<file path="config.mk">
export PLATFORM = asap7
export DESIGN_NAME = ppe_wrr_packet_arbiter
export DESIGN_NICKNAME = d
export VERILOG_FILES = /design/src/rtl/ppe_wrr_packet_arbiter.sv
export SDC_FILE = /design/constraint.sdc
export NUM_CORES = 1
export LEC_CHECK = 0
export BUFFER_PORTS_ARGS = -buffer_cell BUFx4_ASAP7_75t_R
export CAP_MARGIN = 5
export CORE_ASPECT_RATIO = 1.75
export CORE_MARGIN = 1
export CORE_UTILIZATION = 60
export CORNER = WC
export CTS_BUF_LIST = BUFx8_ASAP7_75t_R BUFx16f_ASAP7_75t_R
export CTS_CLUSTER_SIZE = 25
export DETAILED_ROUTE_END_ITERATION = 10
export GPL_ROUTABILITY_DRIVEN = 0
export PLACE_DENSITY = 0.89
export SYNTH_ARGS = -nofsm -noshare
export SYNTH_HDL_FRONTEND = slang
export SYNTH_SLANG_ARGS = --single-unit
export TNS_END_PERCENT = 5
</file>
<file path="constraint.sdc">
# times in ps, capacitances in fF
create_clock -name clk -period 1920 [get_ports clk]
set_input_delay 96 -clock clk [delete_from_list [all_inputs] [get_ports clk]]
set_output_delay 96 -clock clk [all_outputs]
set_load 2 [all_outputs]
</file>
<file path="src/rtl/ppe_wrr_packet_arbiter.sv">
// ppe_wrr_packet_arbiter
// Weighted round-robin arbiter with packet locking for router output ports.
// A requester keeps the grant from its first flit through its tail flit, and it
// may send up to its weight's worth of consecutive packets before priority
// rotates to the next index.
//
// Ports:
//   clk       - clock, rising edge
//   reset     - asynchronous active-high reset
//   ce        - clock enable; state updates only when high
//   i_request - request vector, bit k = requester k
//   i_last    - tail-flit flag per requester, qualified by i_request
//   i_weight  - packed weights, field k = i_weight[k*WEIGHT_W +: WEIGHT_W]
//   o_grant   - one-hot or zero grant (combinational from state + inputs)
//   o_locked  - registered; high while a packet owns the output
//   o_owner   - registered index of the current/last owner
module ppe_wrr_packet_arbiter #(
    parameter int unsigned N        = 5,
    parameter int unsigned WEIGHT_W = 4
) (
    input  logic                  clk,
    input  logic                  reset,
    input  logic                  ce,
    input  logic [N-1:0]          i_request,
    input  logic [N-1:0]          i_last,
    input  logic [N*WEIGHT_W-1:0] i_weight,
    output logic [N-1:0]          o_grant,
    output logic                  o_locked,
    output logic [$clog2(N)-1:0]  o_owner
);

    localparam int unsigned OW = $clog2(N);

    typedef enum logic {
        StArb,
        StLock
    } state_e;

    state_e          state_q, state_d;
    logic [OW-1:0]   owner_q, owner_d;
    // Index of the requester that most recently completed a packet; used only
    // to decide whether the weight counter continues or restarts.
    logic [OW-1:0]   last_q, last_d;
    // Top-priority index (the one-hot prio bit, stored as its position).
    logic [OW-1:0]   prio_q, prio_d;
    logic [WEIGHT_W-1:0] used_q, used_d;

    logic            found;
    logic [OW-1:0]   gidx;
    logic [N-1:0]    grant;
    int unsigned     j;

    logic [WEIGHT_W-1:0] wsel;
    logic [WEIGHT_W-1:0] weff;
    logic [WEIGHT_W-1:0] used_base;
    logic [WEIGHT_W:0]   used_inc;

    // Grant selection
    always_comb begin
        found = 1'b0;
        gidx  = '0;
        grant = '0;
        j     = 0;
        if (state_q == StArb) begin
            // Circular search starting at the priority index.
            for (int unsigned i = 0; i < N; i++) begin
                j = int'(prio_q) + i;
                if (j >= N) begin
                    j = j - N;
                end
                if (!found && i_request[j]) begin
                    found = 1'b1;
                    gidx  = OW'(j);
                end
            end
        end else begin
            // Locked: only the owner may be granted; a dropped request yields zero.
            gidx  = owner_q;
            found = i_request[owner_q];
        end
        if (found) begin
            grant[gidx] = 1'b1;
        end
    end

    assign o_grant  = grant;
    assign o_locked = (state_q == StLock);
    assign o_owner  = owner_q;

    // Weight accounting for a completing packet of requester gidx
    always_comb begin
        wsel      = i_weight[int'(gidx)*WEIGHT_W +: WEIGHT_W];
        weff      = (wsel == '0) ? {{(WEIGHT_W-1){1'b0}}, 1'b1} : wsel;
        used_base = (gidx != last_q) ? '0 : used_q;
        used_inc  = {1'b0, used_base} + {{WEIGHT_W{1'b0}}, 1'b1};
    end

    // Next state
    always_comb begin
        state_d = state_q;
        owner_d = owner_q;
        last_d  = last_q;
        prio_d  = prio_q;
        used_d  = used_q;
        if (ce && found) begin
            owner_d = gidx;
            if (i_last[gidx]) begin
                // Packet completes this cycle.
                state_d = StArb;
                last_d  = gidx;
                if (used_inc >= {1'b0, weff}) begin
                    prio_d = (gidx == OW'(N - 1)) ? '0 : gidx + OW'(1);
                    used_d = '0;
                end else begin
                    prio_d = gidx;
                    used_d = used_inc[WEIGHT_W-1:0];
                end
            end else begin
                state_d = StLock;
            end
        end
    end

    always_ff @(posedge clk or posedge reset) begin
        if (reset) begin
            state_q <= StArb;
            owner_q <= '0;
            last_q  <= '0;
            prio_q  <= '0;
            used_q  <= '0;
        end else begin
            state_q <= state_d;
            owner_q <= owner_d;
            last_q  <= last_d;
            prio_q  <= prio_d;
            used_q  <= used_d;
        end
    end

endmodule

</file>
<file path="asap7_excerpts/config.mk">
# Excerpt of asap7/config.mk
# The design's config.mk overrides what is set with ?=.
export DONT_USE_CELLS          = *x1p*_ASAP7* *xp*_ASAP7*
export DONT_USE_CELLS          += SDF* ICG*
export IO_PLACER_H             ?= M4
export IO_PLACER_V             ?= M5
export MIN_ROUTING_LAYER       ?= M2
export MIN_CLK_ROUTING_LAYER   ?= M4
export MAX_ROUTING_LAYER       ?= M7
</file>
<file path="asap7_excerpts/tech.lef">
# Excerpt of asap7/lef/asap7_tech_1x_201209.lef
LAYER M1
  TYPE ROUTING ;
  DIRECTION VERTICAL ;
  PITCH 0.036 ;
  WIDTH 0.018 ;
END M1
LAYER M2
  TYPE ROUTING ;
  DIRECTION HORIZONTAL ;
  WIDTH 0.018 ;
  PITCH 0.045 0.036 ;
END M2
LAYER M3
  TYPE ROUTING ;
  DIRECTION VERTICAL ;
  PITCH 0.036 ;
  WIDTH 0.018 ;
END M3
LAYER M4
  TYPE ROUTING ;
  DIRECTION HORIZONTAL ;
  PITCH 0.048 ;
  WIDTH 0.024 ;
END M4
LAYER M5
  TYPE ROUTING ;
  DIRECTION VERTICAL ;
  PITCH 0.048 ;
  WIDTH 0.024 ;
END M5
LAYER M6
  TYPE ROUTING ;
  DIRECTION HORIZONTAL ;
  PITCH 0.064 ;
  WIDTH 0.032 ;
END M6
LAYER M7
  TYPE ROUTING ;
  DIRECTION VERTICAL ;
  PITCH 0.064 ;
  WIDTH 0.032 ;
  TYPE ROUTING ;
  DIRECTION VERTICAL ;
END M7
# Excerpt of asap7/lef/asap7sc7p5t_28_R_1x_220121a.lef
SITE asap7sc7p5t
  CLASS CORE ;
  SIZE 0.054 BY 0.270 ;
END asap7sc7p5t
</file>
<file path="asap7_excerpts/setRC.tcl">
# Excerpt of asap7/setRC.tcl
# Resistance in kohm and capacitance in fF, per um of wire. Final timing uses extracted values instead.
set_layer_rc -layer M2 -resistance 4.62311E-02 -capacitance 1.84542E-01
set_layer_rc -layer M3 -resistance 3.63251E-02 -capacitance 1.53955E-01
set_layer_rc -layer M4 -resistance 2.03083E-02 -capacitance 1.89434E-01
set_layer_rc -layer M5 -resistance 1.93005E-02 -capacitance 1.71593E-01
set_layer_rc -layer M6 -resistance 1.18619E-02 -capacitance 1.76146E-01
set_layer_rc -layer M7 -resistance 1.25311E-02 -capacitance 1.47030E-01
set_wire_rc -signal -resistance 3.23151E-02 -capacitance 1.73323E-01
set_wire_rc -clock -resistance 5.13971E-02 -capacitance 1.44549E-01
</file>
<file path="asap7_excerpts/cells.lib">
/* An excerpt, not the whole library; the values are those that the flow read. It holds, for a
   selection of cell families, the type with the most total area after synthesis of run 1. Some
   cells of the worst setup path after layout of run 1 are included. Some of that path's arcs have
   their delay table, with only the index points near the path's slews and loads. Of an arc's
   conditions, only those that set its delay on the path are kept. The other tables are samples, cut
   to their first index points. All files have the units and conditions of the first. Other cells,
   attributes and tables are omitted. */
/* asap7/lib/NLDM/asap7sc7p5t_AO_RVT_SS_nldm_211120.lib.gz */
library (asap7sc7p5t_AO_RVT_SS_nldm_211120) {
  delay_model : table_lookup;
  capacitive_load_unit (1,ff);
  leakage_power_unit : "1pW";
  time_unit : "1ps";
  voltage_unit : "1V";
  input_threshold_pct_fall : 50;
  input_threshold_pct_rise : 50;
  nom_temperature : 100;
  nom_voltage : 0.63;
  output_threshold_pct_fall : 50;
  output_threshold_pct_rise : 50;
  slew_lower_threshold_pct_fall : 10;
  slew_lower_threshold_pct_rise : 10;
  slew_upper_threshold_pct_fall : 90;
  slew_upper_threshold_pct_rise : 90;
  operating_conditions (PVT_0P63V_100C) {
    process : 1;
    temperature : 100;
    voltage : 0.63;
  }
  lu_table_template (delay_template_7x7_x1) {
    variable_1 : input_net_transition;
    variable_2 : total_output_net_capacitance;
  }
  cell (AO21x1_ASAP7_75t_R) {
    area : 0.08748;
    leakage_power () {
      value : 1595.57;
    }
    pin (Y) {
      direction : output;
      function : "(A1 * A2) + (B)";
    }
    pin (A1) {
      direction : input;
      capacitance : 0.514506;
      rise_capacitance : 0.514506;
      fall_capacitance : 0.50706;
    }
    pin (A2) {
      direction : input;
      capacitance : 0.528252;
      rise_capacitance : 0.528014;
      fall_capacitance : 0.528252;
    }
    pin (B) {
      direction : input;
      capacitance : 0.529141;
      rise_capacitance : 0.525341;
      fall_capacitance : 0.529141;
    }
  }
  cell (AOI221x1_ASAP7_75t_R) {
    area : 0.20412;
    pin (Y) {
      direction : output;
      function : "(!A1 * !B1 * !C) + (!A1 * !B2 * !C) + (!A2 * !B1 * !C) + (!A2 * !B2 * !C)";
      timing () {
        related_pin : "A2";
        timing_sense : negative_unate;
        timing_type : combinational;
        when : "(A1 * B1 * !B2 * !C)";
        cell_rise (delay_template_7x7_x1) {
          index_1 ("10, 20, 40, 80");
          index_2 ("0.72, 1.44");
          values ( \
            "22.6194, 29.5044", \
            "25.0128, 31.9005", \
            "28.7909, 35.932", \
            "33.4983, 41.6473" \
          );
        }
      }
    }
    pin (A1) {
      direction : input;
      capacitance : 0.820883;
      rise_capacitance : 0.808829;
      fall_capacitance : 0.820883;
    }
    pin (A2) {
      direction : input;
      capacitance : 0.775728;
      rise_capacitance : 0.771825;
      fall_capacitance : 0.775728;
    }
    pin (B1) {
      direction : input;
      capacitance : 0.822134;
      rise_capacitance : 0.813827;
      fall_capacitance : 0.822134;
    }
    pin (B2) {
      direction : input;
      capacitance : 0.782233;
      rise_capacitance : 0.77932;
      fall_capacitance : 0.782233;
    }
    pin (C) {
      direction : input;
      capacitance : 0.816621;
      rise_capacitance : 0.816621;
      fall_capacitance : 0.814927;
    }
  }
}
/* asap7/lib/NLDM/asap7sc7p5t_INVBUF_RVT_SS_nldm_220122.lib.gz */
library (asap7sc7p5t_INVBUF_RVT_SS_nldm_211120) {
  lu_table_template (delay_template_7x7_x1) {
    variable_1 : input_net_transition;
    variable_2 : total_output_net_capacitance;
  }
  cell (INVx2_ASAP7_75t_R) {
    area : 0.05832;
    pin (Y) {
      direction : output;
      function : "!A";
      timing () {
        related_pin : "A";
        timing_sense : negative_unate;
        timing_type : combinational;
        cell_fall (delay_template_7x7_x1) {
          index_1 ("160, 320");
          index_2 ("2.88, 5.76, 11.52");
          values ( \
            "42.288, 59.2652, 84.1483", \
            "57.5085, 81.2322, 115.708" \
          );
        }
      }
    }
    pin (A) {
      direction : input;
      capacitance : 1.10936;
      rise_capacitance : 1.10936;
      fall_capacitance : 1.10765;
    }
  }
}
/* asap7/lib/NLDM/asap7sc7p5t_SEQ_RVT_SS_nldm_220123.lib */
library (asap7sc7p5t_SEQ_RVT_SS_nldm_220123) {
  power_lut_template (passive_power_template_7x1) {
    variable_1 : input_transition_time;
  }
  cell (DFFASRHQNx1_ASAP7_75t_R) {
    area : 0.37908;
    leakage_power () {
      value : 4004.39;
    }
    pin (QN) {
      direction : output;
      function : "IQN";
    }
    pin (CLK) {
      direction : input;
      capacitance : 0.433982;
      rise_capacitance : 0.433982;
      fall_capacitance : 0.433396;
      internal_power () {
        when : "(!D * !RESETN * !SETN * !QN)";
        rise_power (passive_power_template_7x1) {
          index_1 ("5, 10");
          values ( \
            "0.212268, 0.210696" \
          );
        }
      }
    }
    pin (D) {
      direction : input;
      capacitance : 0.527811;
      rise_capacitance : 0.527811;
      fall_capacitance : 0.521693;
    }
    pin (RESETN) {
      direction : input;
      capacitance : 0.704025;
      rise_capacitance : 0.704025;
      fall_capacitance : 0.701066;
    }
    pin (SETN) {
      direction : input;
      capacitance : 1.02641;
      rise_capacitance : 1.02641;
      fall_capacitance : 1.0259;
    }
    ff (IQN,IQNN) {
      clear : "!SETN";
      clocked_on : "CLK";
      next_state : "!D";
      preset : "!RESETN";
    }
  }
}
/* asap7/lib/NLDM/asap7sc7p5t_SIMPLE_RVT_SS_nldm_211120.lib.gz */
library (asap7sc7p5t_SIMPLE_RVT_SS_nldm_211120) {
  lu_table_template (delay_template_7x7_x1) {
    variable_1 : input_net_transition;
    variable_2 : total_output_net_capacitance;
  }
  cell (AND2x2_ASAP7_75t_R) {
    area : 0.08748;
    leakage_power () {
      value : 2258.46;
    }
    pin (Y) {
      direction : output;
      function : "(A * B)";
    }
    pin (A) {
      direction : input;
      capacitance : 0.447496;
      rise_capacitance : 0.447496;
      fall_capacitance : 0.437154;
    }
    pin (B) {
      direction : input;
      capacitance : 0.490388;
      rise_capacitance : 0.489888;
      fall_capacitance : 0.490388;
    }
  }
  cell (AND5x1_ASAP7_75t_R) {
    area : 0.11664;
    pin (Y) {
      direction : output;
      function : "(A * B * C * D * E)";
      timing () {
        related_pin : "B";
        timing_sense : positive_unate;
        timing_type : combinational;
        cell_rise (delay_template_7x7_x1) {
          index_1 ("40, 80");
          index_2 ("5.76, 11.52, 23.04");
          values ( \
            "95.0646, 132.838, 206.76", \
            "103.938, 141.73, 215.678" \
          );
        }
      }
    }
    pin (A) {
      direction : input;
      capacitance : 0.481024;
      rise_capacitance : 0.479277;
      fall_capacitance : 0.481024;
    }
    pin (B) {
      direction : input;
      capacitance : 0.433086;
      rise_capacitance : 0.433086;
      fall_capacitance : 0.423627;
    }
    pin (C) {
      direction : input;
      capacitance : 0.431762;
      rise_capacitance : 0.431762;
      fall_capacitance : 0.420615;
    }
    pin (D) {
      direction : input;
      capacitance : 0.431474;
      rise_capacitance : 0.431474;
      fall_capacitance : 0.420947;
    }
    pin (E) {
      direction : input;
      capacitance : 0.469494;
      rise_capacitance : 0.469494;
      fall_capacitance : 0.456673;
    }
  }
  cell (XOR2x2_ASAP7_75t_R) {
    area : 0.16038;
    pin (Y) {
      direction : output;
      function : "(A * !B) + (!A * B)";
      timing () {
        related_pin : "B";
        timing_sense : positive_unate;
        timing_type : combinational;
        when : "!A";
        cell_fall (delay_template_7x7_x1) {
          index_1 ("80, 160, 320");
          index_2 ("1.44, 2.88");
          values ( \
            "57.4808, 63.1645", \
            "69.8479, 75.9453", \
            "86.9655, 93.6107" \
          );
        }
      }
    }
    pin (A) {
      direction : input;
      capacitance : 0.847255;
      rise_capacitance : 0.783507;
      fall_capacitance : 0.847255;
    }
    pin (B) {
      direction : input;
      capacitance : 0.901156;
      rise_capacitance : 0.901156;
      fall_capacitance : 0.893152;
    }
  }
}
</file>
# Word level (Yosys, flattened, before mapping)

Cells that the tools add are included.

Register bits: 14
Input port bits: 33
Output and inout bits: 9

Add/subtract/negate cells: 11
Magnitude comparators: 14
Eq/ne operators: 2
Shift operators: 1
Multiplexer cells: 49
Reduce and logical (&&, ||, !) cells: 12

Operator list:

| cell                                                 | count |
|---|---|
| 2-to-1 mux 32 bit                                    | 10 |
| < comparator 32 x 4 -> 1 bit (second input constant) | 5 |
| 2-to-1 mux 3 bit                                     | 8 |
| binary-select mux 1 bit (select 3 bit)               | 7 |
| indexed part select 20 x 6 -> 4 bit                  | 1 |
| subtractor 4 x 3 -> 5 bit (second input constant)    | 4 |
| 2-to-1 mux 1 bit                                     | 19 |
| >= comparator 4 x 3 -> 1 bit (second input constant) | 4 |
| 2-to-1 mux 4 bit                                     | 3 |
| adder 3 x 2 -> 4 bit (second input constant)         | 2 |
| < comparator 3 x 4 -> 1 bit (second input constant)  | 2 |
| logical AND 1 bit                                    | 6 |
| adder 4 x 1 -> 5 bit (second input constant)         | 1 |
| >= comparator 5 x 4 -> 1 bit                         | 1 |
| 2-to-1 mux 5 bit                                     | 1 |
| adder 3 x 1 -> 4 bit (second input constant)         | 1 |
| adder 3 x 3 -> 4 bit (second input constant)         | 1 |
| logical NOT 1 bit                                    | 4 |
| logical NOT 4 bit                                    | 1 |
| subtractor 3 x 3 -> 4 bit (second input constant)    | 1 |
| adder 3 x 1 -> 3 bit (second input constant)         | 1 |
| demux 1 bit (select 3 bit)                           | 1 |
| == test 3 bit (second input constant)                | 1 |
| >= comparator 3 x 1 -> 1 bit (second input constant) | 1 |
| 3 further kinds                                      | 3 |

# Longest topological paths before layout

Gate-level depths: netlist of run 1.

Depth after elaboration: 28
Depth in mapped cells: 20

# Worst setup path before layout of run 1

No wires, ideal clock.

Path type: reg2reg
Start: register prio_q[2]
End: register used_q[3]
Arrival time: 909.9 ps
Required time: 1880.7 ps
Slack: 970.8 ps
Stages on the path, launching flop included: 19
Path buffers: 3
Clock period less this slack: 949.2 ps
Path through: DFFASRHQNx1 > BUFx6f > OA211x2 > OR3x1 > AO31x2 > AND5x1 > AO221x1 > OA22x2 > BUFx6f > XNOR2x1 > OR3x1 > BUFx3 > OR4x1 > FAx1 > OA21x2 > AOI21x1 > AOI21x1 > OR4x1 > OAI21x1

Cells in the longest elaborated chain, start to end: 28

Ends and longest elaborated chain:

| what                                                               | line | source |
|---|---|---|
| from (decl)                                                        | 45   | `logic [OW-1:0] prio_q, prio_d;` |
| from (signal assigned)                                             | 135  | `prio_q <= prio_d;` |
| branches (longest 28 deep; another with subtractor 4 x 3 -> 5 bit) | --   |  |
| to (signal assigned)                                               | 136  | `used_q <= used_d;` |
| to (decl)                                                          | 46   | `logic [WEIGHT_W-1:0] used_q, used_d;` |

Parallel ways; which one is timed is not known. The select of a mux whose other input is x is not followed.
A chain may end at the register's enable or synchronous reset.

# Worst setup path in the final report of run 1

Start: register prio_q[1]
End: register used_q[3]

Same word-level chain as after synthesis.

# The excerpt's cells in the synthesized netlist of run 1

Instances and area:

| library cell                  | count | total area (µm²) |
|---|---|---|
| DFFASRHQNx1                   | 14    | 5.307 |
| AND2x2                        | 31    | 2.712 |
| AO21x1                        | 25    | 2.187 |
| AOI221x1                      | 1     | 0.204 |
| INVx2                         | 3     | 0.175 |
| XOR2x2                        | 1     | 0.160 |
| AND5x1                        | 1     | 0.117 |
| types not in the excerpt (39) | 176   | 18.910 |
| total                         | 252   | 29.772 |

# Slew, load and delay along the final worst setup path of run 1

With extracted wires. A load is pins plus wire; the timer also models wire resistance, so a delay can differ from the table's value at that load.

Path type: reg2reg
Launch clock arrival: 60.7 ps

Arcs:

| library cell | arc       | edge in and out | input wire delay (ps) | input slew (ps) | output load (fF) | arc delay (ps) |
|---|---|---|---|---|---|---|
| DFFASRHQNx1  | CLK to QN | rise to rise    | 0.0                   | 18.7            | 14.38            | 181.1 |
| INVx2        | A to Y    | rise to fall    | 0.7                   | 226.8           | 9.89             | 88.8 |
| AND2x2       | A to Y    | fall to fall    | 0.8                   | 109.5           | 2.01             | 62.4 |
| AOI221x1     | A2 to Y   | fall to rise    | 0.2                   | 21.8            | 1.03             | 28.3 |
| AO32x1       | B1 to Y   | rise to rise    | 0.1                   | 45.9            | 4.42             | 72.2 |
| AND5x1       | B to Y    | rise to rise    | 0.7                   | 76.2            | 1.70             | 76.5 |
| AO32x1       | B1 to Y   | rise to rise    | 0.1                   | 39.0            | 1.16             | 47.5 |
| OAI22x1      | B2 to Y   | rise to fall    | 0.1                   | 27.4            | 12.06            | 67.5 |
| XOR2x2       | B to Y    | fall to fall    | 2.1                   | 135.0           | 1.27             | 65.3 |
| OR3x1        | B to Y    | fall to fall    | 0.1                   | 20.7            | 5.67             | 75.1 |
| OR4x1        | D to Y    | fall to fall    | 0.3                   | 69.3            | 1.52             | 73.8 |
| FAx1         | CI to CON | fall to rise    | 0.1                   | 32.6            | 2.37             | 57.4 |
| FAx1         | CON to SN | rise to fall    | 0.0                   | 99.1            | 0.58             | 32.7 |
| OA21x2       | B to Y    | fall to fall    | 0.0                   | 40.9            | 1.41             | 37.4 |
| AOI21x1      | A2 to Y   | fall to rise    | 0.3                   | 17.6            | 1.91             | 25.8 |
| AOI21x1      | B to Y    | rise to fall    | 0.3                   | 50.2            | 4.65             | 40.2 |
| OR4x1        | C to Y    | fall to fall    | 0.4                   | 54.2            | 1.26             | 69.2 |
| OAI21x1      | B to Y    | fall to rise    | 0.1                   | 30.0            | 0.61             | 14.7 |

Arrival time: 1182.8 ps
Required time: 1950.4 ps
Slack: 767.6 ps

==> results.py, run 1 <==
metrics = {
    "run_status": {
        "status": "finished, final reports clean",
    },
    "yosys": {
        "synthArstFlopShare": 1.000,
        "avgSynthCellArea_um2": 0.1181,
        "synth_cell_types": 46,
        "yosysSeqAreaShare": 0.1783,
        "synthFlopType": "DFFASRHQNx1",
        "syn_inst": 252,
        "ys_ff_latch": 14,
        "ys_warn_count": 1,
        "syn-cell-area_um2": 29.77,
    },
    "global_route": {
        "grt.total_usage": 0.1065,
        "grt_pass1_wl_um": 1113,
        "top_usage_layer": "M3",
        "use_m2": 0.1763,
        "grt_start_max_net_pins": 20,
        "gr-usage-m3": 0.2674,
        "grtUsagem4": 0.02663,
        "grt_pass1_vias": 2397,
        "grt_overflow": 0,
    },
    "timing": {
        "hold_violations": 0,
        "worstMarginPinSlew_ps": 226.8,
        "tns_ps": 0,
        "fin_crit_ps": 1152,
        "finalCritPeriodShare": 0.6002,
        "slew_headroom": 0.2912,
        "rsz0062_at_grt": "no",
        "max_freq_ghz": 0.8677,
        "setup_violations": 0,
        "slew_violations": 0,
        "finClkSkew_ps": 1.581,
    },
    "job": {
        "drv_cap": 0,
    },
    "setup_path": {
        "reg2reg_depth": 16,
        "cp-start-kind": "register",
        "crit_fanout": 19,
        "r2r_start": "prio_q[1]",
        "crit_type": "reg2reg",
        "worst_setup_path_end_kind": "register",
        "crit_arrival_ps": 1183,
        "ff2ff_setup_slack_ps": 768,
        "reg2reg_to": "used_q[3]",
        "cp_data_required_time_ps": 1950,
    },
    "min_path": {
        "hold_start": "last_q[1]",
        "hp-class": "reg2reg",
        "holdPathStages": 1,
        "worst_hold_path.endpoint": "last_q[1]",
    },
    "placement": {
        "port_buffers": 41,
        "dpl_cell_area_um2": 35.02,
        "dpl.cell_count": 359,
        "dp_hpwl_um": 564.9,
    },
    "cells_and_area": {
        "drive_gt1_frac": 0.4034,
        "stdcell_area_um2": 35.72,
        "final_nets": 330,
        "area_growth_pct": 19.98,
        "layout.cells.non_filler": 363,
        "antenna_cells": 0,
        "fin_util": 0.7353,
    },
    "route": {
        "m2Wirelength_um": 187,
        "wl_m4_um": 66,
        "wirelength_um": 693,
        "vias": 2618,
        "drtIter0Drc": 57,
        "drc_errors": 0,
        "ant_nets": 0,
        "drt_first_pass_iters": 4,
        "viasPerCell": 7.212,
        "avgRoutedWirePerCell_um": 1.909,
        "wl_m3_um": 410,
    },
    "die": {
        "dieArea_um2": 82.89,
        "io_pins": 42,
        "num_rows": 34,
        "fp.dieW_um": 7.324,
        "fp.coreArea_um2": 48.58,
        "die_h_um": 11.32,
        "initial_utilization": 0.6128,
    },
    "clock_tree": {
        "numCtsBuffers": 3,
        "cts_tree": "done",
        "ctsResizeCount": 0,
        "hold_buffers": 0,
        "cts.sinks": 14,
        "post-cts-setup-buffer-count": 0,
        "clockRootBuffer": "BUFx8",
        "clkLatencyLatePin_ps": 61,
        "cts.path.max_buffers": 2,
        "htreeDepth": 1,
        "clk_pin_slew_ps": 19,
    },
}
==> registers in the layout (all words and copies together), names as in the netlist <==
name / count
last_q: 3
o_locked: 1
o_owner: 3
prio_q: 3
used_q: 4
==> Yosys cell counts (all sizes together), types with 6 or more instances <==
master / number / share of area
DFFASRHQN: 14 / 0.18
AND3: 20 / 0.059
OA211: 6 / 0.024
AOI21: 6 / 0.024
INV: 22 / 0.035
NOR2: 14 / 0.041
XNOR2: 7 / 0.039
OA21: 8 / 0.027
BUF: 15 / 0.050
AO32: 8 / 0.031
AO221: 6 / 0.029
AND2: 33 / 0.10
AO21: 26 / 0.077
NAND2: 14 / 0.041
AO22: 7 / 0.031
==> metal layers <==
layer / part of all wire / up-vias
M7: 0 / -
M4: 0.095 / 38
M5: 0.042 / 0
M2: 0.27 / 1384
M3: 0.59 / 207
M6: 0 / 0
M1: - / 989
==> final cells by class <==
cell class	instances	area, um2
clock buffers	4	0.6998
fillers	271	12.86
inverters	22	1.035
multi-input cells	200	21.90
flip-flops and latches	14	5.307
well taps	68	1.983
tie cells	14	0.6124
repair buffers	41	4.184
==> cells in the final DEF (no fill, tap or decap), types with 5 or more instances in the layout <==
| master | netlist | final |
|---|---|---|
| BUFx4 | 0 | 41 |
| AND2x2 | 31 | 31 |
| AO21x1 | 25 | 25 |
| AND3x1 | 20 | 20 |
| INVx1 | 18 | 18 |
| NAND2x1 | 14 | 14 |
| NOR2x1 | 14 | 14 |
| DFFASRHQNx1 | 14 | 14 |
| TIEHIx1 | 1 | 14 |
| AO32x1 | 8 | 8 |
| OA21x2 | 8 | 8 |
| AO22x1 | 7 | 7 |
| OA211x2 | 6 | 6 |
| AO221x1 | 6 | 6 |
| AOI21x1 | 6 | 6 |
| XNOR2x2 | 5 | 5 |
==> kinds of logic (layout without fill, tap and decap cells) <==
kind of cell	Yosys count	after routing	share of synthesized area
fa+ha+maj	2	2	0.01126
xor+xnor	8	8	0.04407
flops	14	14	0.1783
compound gates	89	89	0.3688
simple gates	101	101	0.3115
other cells	1	14	0.001469
buf+inv	37	67	0.08472
==> stage by stage <==
stage               hold WS [ps]  setup WS [ps]
floorplan                  84.13          970.8
global placement           92.84          809.7
detailed placement         92.11          787.7
CTS                        92.27          786.2
global route               95.86          742.2
finish                     91.30          767.6
==> how the worst max path moves through the flow <==
stage                     end  slack [ps]       from  cells past startpoint
finish              used_q[3]         768  prio_q[1]                     16
global placement    used_q[3]         810  prio_q[1]                     16
floorplan           used_q[3]         971  prio_q[2]                     18
CTS                 used_q[3]         786  prio_q[1]                     16
detailed placement  used_q[3]         788  prio_q[1]                     16
global route        used_q[3]         742  prio_q[1]                     16
==> worst max-delay path, cell delays in order (launching register included) <==
cell and delay [ps]:
DFFASRHQNx1 181, INVx2 89, AND2x2 62, AOI221x1 28, AO32x1 72, AND5x1 76, AO32x1 48, OAI22x1 68
XOR2x2 65, OR3x1 75, OR4x1 74, FAx1 90, OA21x2 37, AOI21x1 26, AOI21x1 40, OR4x1 69
OAI21x1 15
Power of run 1 is left out: the tool's default activity adds up to more than one toggle a clock period on the data nets, which glitch-free logic cannot reach.
==> run 2, diff against run 1 <==
Settings changed: ABC_AREA set to 1, CORE_UTILIZATION 60 to 54, PLACE_DENSITY 0.89 to 0.83.
Clock period 1920 ps to 920 ps, I/O delays scaled along.
==> results.py, run 2 <==
metrics = {
    "clock_tree": {
        "clkLatencyLatePin_ps": 61,
        "cts.sinks": 14,
        "cts.path.max_buffers": 2,
        "cts_tree": "done",
        "htreeDepth": 1,
        "clockRootBuffer": "BUFx8",
        "clk_pin_slew_ps": 19,
        "numCtsBuffers": 3,
    },
    "cells_and_area": {
        "area_growth_pct": 37.73,
        "final_cell_mix": "BUFx2 (69), INVx1 (58), NOR2x1 (52)",
        "largest_register": "used_q",
        "drive_gt1_frac": 0.3886,
        "mostFrequentLayoutCell": "BUFx2",
        "nFillCells": 351,
        "antenna_cells": 0,
        "final_nets": 542,
        "multiInputGateArea_um2": 30.69,
        "regArea_um2": 5.307,
        "largest_reg_flops": 4,
        "stdcell_area_um2": 55.40,
    },
    "setup_path": {
        "cp-start-kind": "register",
        "critPathCapture": "used_q[0]",
        "worst_path_largest_cell_delay_ps": 115,
        "r2r_start": "prio_q[0]",
        "crit_type": "reg2reg",
        "cp_data_required_time_ps": 950,
        "critical_path.top_delay_family": "simple AND/OR/NAND/NOR gates",
        "crit_arrival_ps": 985,
        "startpoint": "prio_q[0]",
        "critPathSlowestCell": "DFFASRHQNx1",
        "crit_buf_inv": 6,
        "ff2ff_setup_slack_ps": -35,
        "worst_setup_path_end_kind": "register",
        "reg2reg_to": "used_q[0]",
        "crit_fanout": 6,
        "crit_cells": 25,
        "reg2reg_depth": 25,
    },
    "route": {
        "drc_errors": 0,
        "drt_first_pass_iters": 4,
        "avgRoutedWirePerCell_um": 1.684,
        "ant_nets": 0,
        "vias": 3517,
        "drtIter0Drc": 58,
        "viasPerCell": 5.971,
        "wirelength_um": 992,
    },
    "placement": {
        "dp_slack_ps": -45.74,
        "port_buffers": 41,
        "dpl_cell_area_um2": 52.62,
        "dp_hpwl_um": 847.4,
    },
    "timing": {
        "worstMarginPinSlew_ps": 180.9,
        "slew_headroom": 0.4346,
        "finClkSkew_ps": 1.815,
        "max_freq_ghz": 1.047,
        "fin_crit_ps": 955.0,
        "slew_violations": 0,
        "setup_violations": 7,
        "setup_slack_ps": -34.98,
        "rsz0062_at_grt": "yes",
        "hold_violations": 0,
        "finalCritPeriodShare": 1.038,
    },
    "die": {
        "fp.dieW_um": 8.524,
        "io_pins": 42,
        "die_h_um": 13.42,
        "initial_utilization": 0.5608,
        "dieArea_um2": 114.4,
        "num_rows": 41,
        "fp.coreArea_um2": 71.73,
    },
    "yosys": {
        "syn_inst": 363,
        "netlist.area_leader.share": 0.1319,
        "synthArstFlopShare": 1.000,
        "ys_ff_latch": 14,
        "synth_most_common_cell": "INVx1",
        "syn-cell-area_um2": 40.23,
        "avgSynthCellArea_um2": 0.1108,
        "synthFlopType": "DFFASRHQNx1",
        "synth_area_leader_cell": "DFFASRHQNx1",
        "synth_cell_types": 35,
        "netlist_top_cells_area": "DFFASRHQNx1 (13%), NOR2x1 (11%), NAND3x1 (10%)",
        "yosysSeqAreaShare": 0.1319,
        "ys_warn_count": 1,
        "synth_common_cells": "INVx1 (60), NOR2x1 (52), NAND2x1 (43)",
    },
    "run_status": {
        "status": "finished, violations left",
        "violations": "setup timing",
    },
    "global_route": {
        "grt_pass1_vias": 3582,
        "grt_overflow": 0,
        "grt.total_usage": 0.1082,
        "grt_pass1_wl_um": 1565,
        "grt_start_max_net_pins": 15,
    },
    "job": {
        "drv_cap": 0,
    },
    "min_path": {
        "hp-class": "in2async",
    },
}
==> run 2: logic make-up after synthesis <==
group                      count (synthesis)  synth area share
adders and majority gates                  1          0.005074
other                                      1          0.001087
and+or+nand+nor                          168            0.4589
xor gates and xnor gates                  11           0.04494
AOI/OAI and AO/OA                         87            0.2418
buffers and inverters                     81            0.1163
DFF                                       14            0.1319
==> run 2: final cells by class <==
class,instances,area share
Multi-Input combinational cell,267,0.5539
Timing Repair Buffer,139,0.2237
Sequential cell,14,0.09579
Inverter,69,0.05974
Tap cell,82,0.04316
Clock buffer,4,0.01263
Tie cell,14,0.01105
==> run 2: worst register-to-register path, stage delays in order, from the launching register on <==
cell         delay (ps)
DFFASRHQNx1         115
BUFx3                48
BUFx6f               27
XOR2x2               52
OAI21x1              22
BUFx2                43
OAI21x1              15
NAND2x1              18
AOI21x1              38
BUFx3                44
NAND3x2              21
NOR2x1               31
NAND2x1              20
AOI21x1              54
NOR2x2               36
NAND3x1              35
NAND3x1              28
FAx1                 65
INVx1                25
AOI21x1              24
OAI21x1              24
NOR2x2               26
NAND2x2              27
NAND2x2              30
BUFx3                36
OAI22x1              20
==> run 2: what timing repair did <==
item | 4_1_cts | 5_1_grt
endpoints found under the setup margin | 7 | 9
resized for setup | 8 | 10
pin swaps | 19 | 16
hold buffers | 0 | 0
setup buffers | 8 | 8
==> run 2: per-layer routing <==
metal  vias up  GRT usage  wire length (um)
M1        1421          -                 -
M3         149     0.2860               637
M4          39    0.01320                55
M7           -          0                 0
M2        1908     0.1795               259
M6           0          0                 0
M5           0    0.02937                40
==> run 2: how the worst min path moves through the flow <==
stage,slack (ps),cells past startpoint,start,end
2_1_floorplan,63,1,reset,last_q[0]
3_3_place_gp,84,1,used_q[3],used_q[3]
3_5_place_dp,83,1,used_q[3],used_q[3]
4_1_cts,45,2,reset,used_q[3]
5_1_grt,50,2,reset,used_q[2]
6_report,43,2,reset,used_q[3]
==> run 2: stage by stage <==
stage / std cells / setup TNS, ps / utilization / hold WS (ps)
global route: 589 / -482.3 / 0.7724 / 49.74
finish: 589 / -214.0 / 0.7724 / 42.79
global placement: 569 / -113.7 / 0.7335 / 83.84
CTS: 581 / -188.0 / 0.7581 / 44.50
detailed placement: 569 / -212.8 / 0.7335 / 83.46
floorplan: 376 / -192.9 / - / 62.67
Power of run 2 is left out for the same reason.
==> run 3, diff against run 2 <==
Settings changed: CORE_UTILIZATION 54 to 60, PLACE_DENSITY 0.83 to 0.87.
Clock period 920 ps to 883 ps, I/O delays scaled along.
==> results.py, run 3 (synthesis results as in run 2) <==
metrics = {
    "timing": {
        "rsz0062_at_grt": "yes",
        "setup_violations": 9,
        "max_freq_ghz": 1.025,
        "holdWs_ps": 42.27,
        "finalCritPeriodShare": 1.105,
        "worstMarginPinSlew_ps": 180.3,
        "hold_violations": 0,
        "finClkSkew_ps": 2.223,
        "slew_headroom": 0.4365,
        "fin_crit_ps": 975.9,
        "setup_slack_ps": -92.92,
        "slew_violations": 0,
    },
    "cells_and_area": {
        "mostFrequentLayoutCell": "BUFx2",
        "stdcell_area_um2": 56.16,
        "final_cell_mix": "BUFx2 (76), INVx1 (56), NOR2x1 (52)",
        "fin_util": 0.8664,
        "area_growth_pct": 39.62,
        "drive_gt1_frac": 0.3942,
        "antenna_cells": 0,
        "largest_register": "used_q",
        "largest_reg_flops": 4,
        "nFillCells": 227,
        "final_nets": 555,
    },
    "clock_tree": {
        "numCtsBuffers": 3,
        "htreeDepth": 1,
        "cts_tree": "done",
        "clockRootBuffer": "BUFx8",
        "cts.path.max_buffers": 2,
        "hold_buffers": 0,
        "cts.sinks": 14,
        "clkLatencyLatePin_ps": 61,
        "clk_pin_slew_ps": 19,
    },
    "die": {
        "num_rows": 39,
        "dieArea_um2": 105.1,
        "io_pins": 42,
        "fp.coreArea_um2": 64.82,
        "die_h_um": 12.83,
        "initial_utilization": 0.6206,
        "fp.dieW_um": 8.189,
    },
    "global_route": {
        "grt_start_max_net_pins": 15,
        "grt.total_usage": 0.1302,
        "grt_pass1_vias": 3787,
        "grt_pass1_wl_um": 1736,
        "grt_overflow": 0,
    },
    "setup_path": {
        "cp-start-kind": "register",
        "ff2ff_setup_slack_ps": -93,
        "worst_setup_path_end_kind": "register",
        "critPathCapture": "used_q[2]",
        "reg2reg_to": "used_q[2]",
        "cp_data_required_time_ps": 912,
        "crit_type": "reg2reg",
        "reg2reg_depth": 24,
        "crit_arrival_ps": 1005,
        "r2r_start": "prio_q[0]",
        "startpoint": "prio_q[0]",
        "crit_fanout": 6,
    },
    "run_status": {
        "status": "finished, violations left",
        "violations": "setup timing",
    },
    "placement": {
        "dpl_cell_area_um2": 53.90,
        "dp_hpwl_um": 893.7,
        "port_buffers": 41,
    },
    "route": {
        "drc_errors": 0,
        "vias": 3735,
        "wirelength_um": 1097,
        "viasPerCell": 6.246,
        "ant_nets": 0,
        "drt_first_pass_iters": 3,
        "avgRoutedWirePerCell_um": 1.834,
        "drtIter0Drc": 59,
    },
    "min_path": {
        "hp-class": "in2async",
    },
    "job": {
        "drv_cap": 0,
    },
}
==> run 3: changes by cell type in the layout (fill, tap and decap cells not counted), moves of 2 or more <==
cell,change
BUFx2,+7
BUFx4f,+2
BUFx6f,+4
INVx1,-2
INVx2,+3
NAND2x1,+3
NAND2x2,-3
NAND3x1,+2
NAND3x2,-2
==> run 3: area by class of cell <==
type,count,area [um2],area share
Sequential cell,14,5.307,0.09450
Timing Repair Buffer,152,13.72,0.2443
Inverter,69,3.295,0.05867
Tie cell,14,0.6124,0.01090
Tap cell,78,2.274,0.04050
Clock buffer,4,0.6998,0.01246
Multi-Input combinational cell,267,30.25,0.5387
==> run 3: what timing repair did <==
item,4_1_cts,5_1_grt
endpoints found under the hold margin,0,0
gates resized for setup,7,13
setup buffers,10,3
endpoints found under the setup margin,10,11
pin swaps,21,20
==> run 3: worst max-delay path, stage by stage, from the launching register on <==
cell         delay [ps]
DFFASRHQNx1         100
BUFx6f               42
BUFx2                34
XOR2x2               45
OAI21x1              42
AO21x1               45
OAI21x1              21
AOI21x1              35
BUFx6f               38
NAND3x2              18
NOR2x1               27
NAND2x1              22
AOI21x1              58
NOR2x2               41
NAND3x1              36
NAND3x1              30
FAx1                 79
INVx1                31
AOI21x1              27
NAND2x1              31
OAI21x1              24
INVx2                27
NAND2x2              27
BUFx3                35
OAI22x1              22
==> run 3: worst min path at each step <==
stage	to	slack, ps	depth (start not counted)
finish	used_q[3]	42	2
global route	used_q[3]	47	2
CTS	used_q[3]	42	2
detailed placement	used_q[3]	87	1
global placement	used_q[2]	83	1
floorplan	last_q[0]	61	1
==> run 3: stage by stage <==
step / instances / setup WS, ps / TNS, ps
2_1_floorplan: 376 / -81.38 / -451.9
3_3_place_gp: 581 / -41.93 / -211.1
3_5_place_dp: 581 / -66.48 / -361.6
4_1_cts: 595 / -48.81 / -294.4
5_1_grt: 598 / -126.7 / -960.1
6_report: 598 / -92.92 / -623.3
==> run 3: layer usage <==
layer / track usage / routed length, um / up-vias
M1: - / - / 1448
M2: 0.1976 / 275 / 1990
M3: 0.3569 / 703 / 242
M4: 0.01426 / 61 / 55
M5: 0.04688 / 56 / 0
M6: 0 / 0 / 0
M7: 0 / 0 / -
Power of run 3 is left out for the same reason.
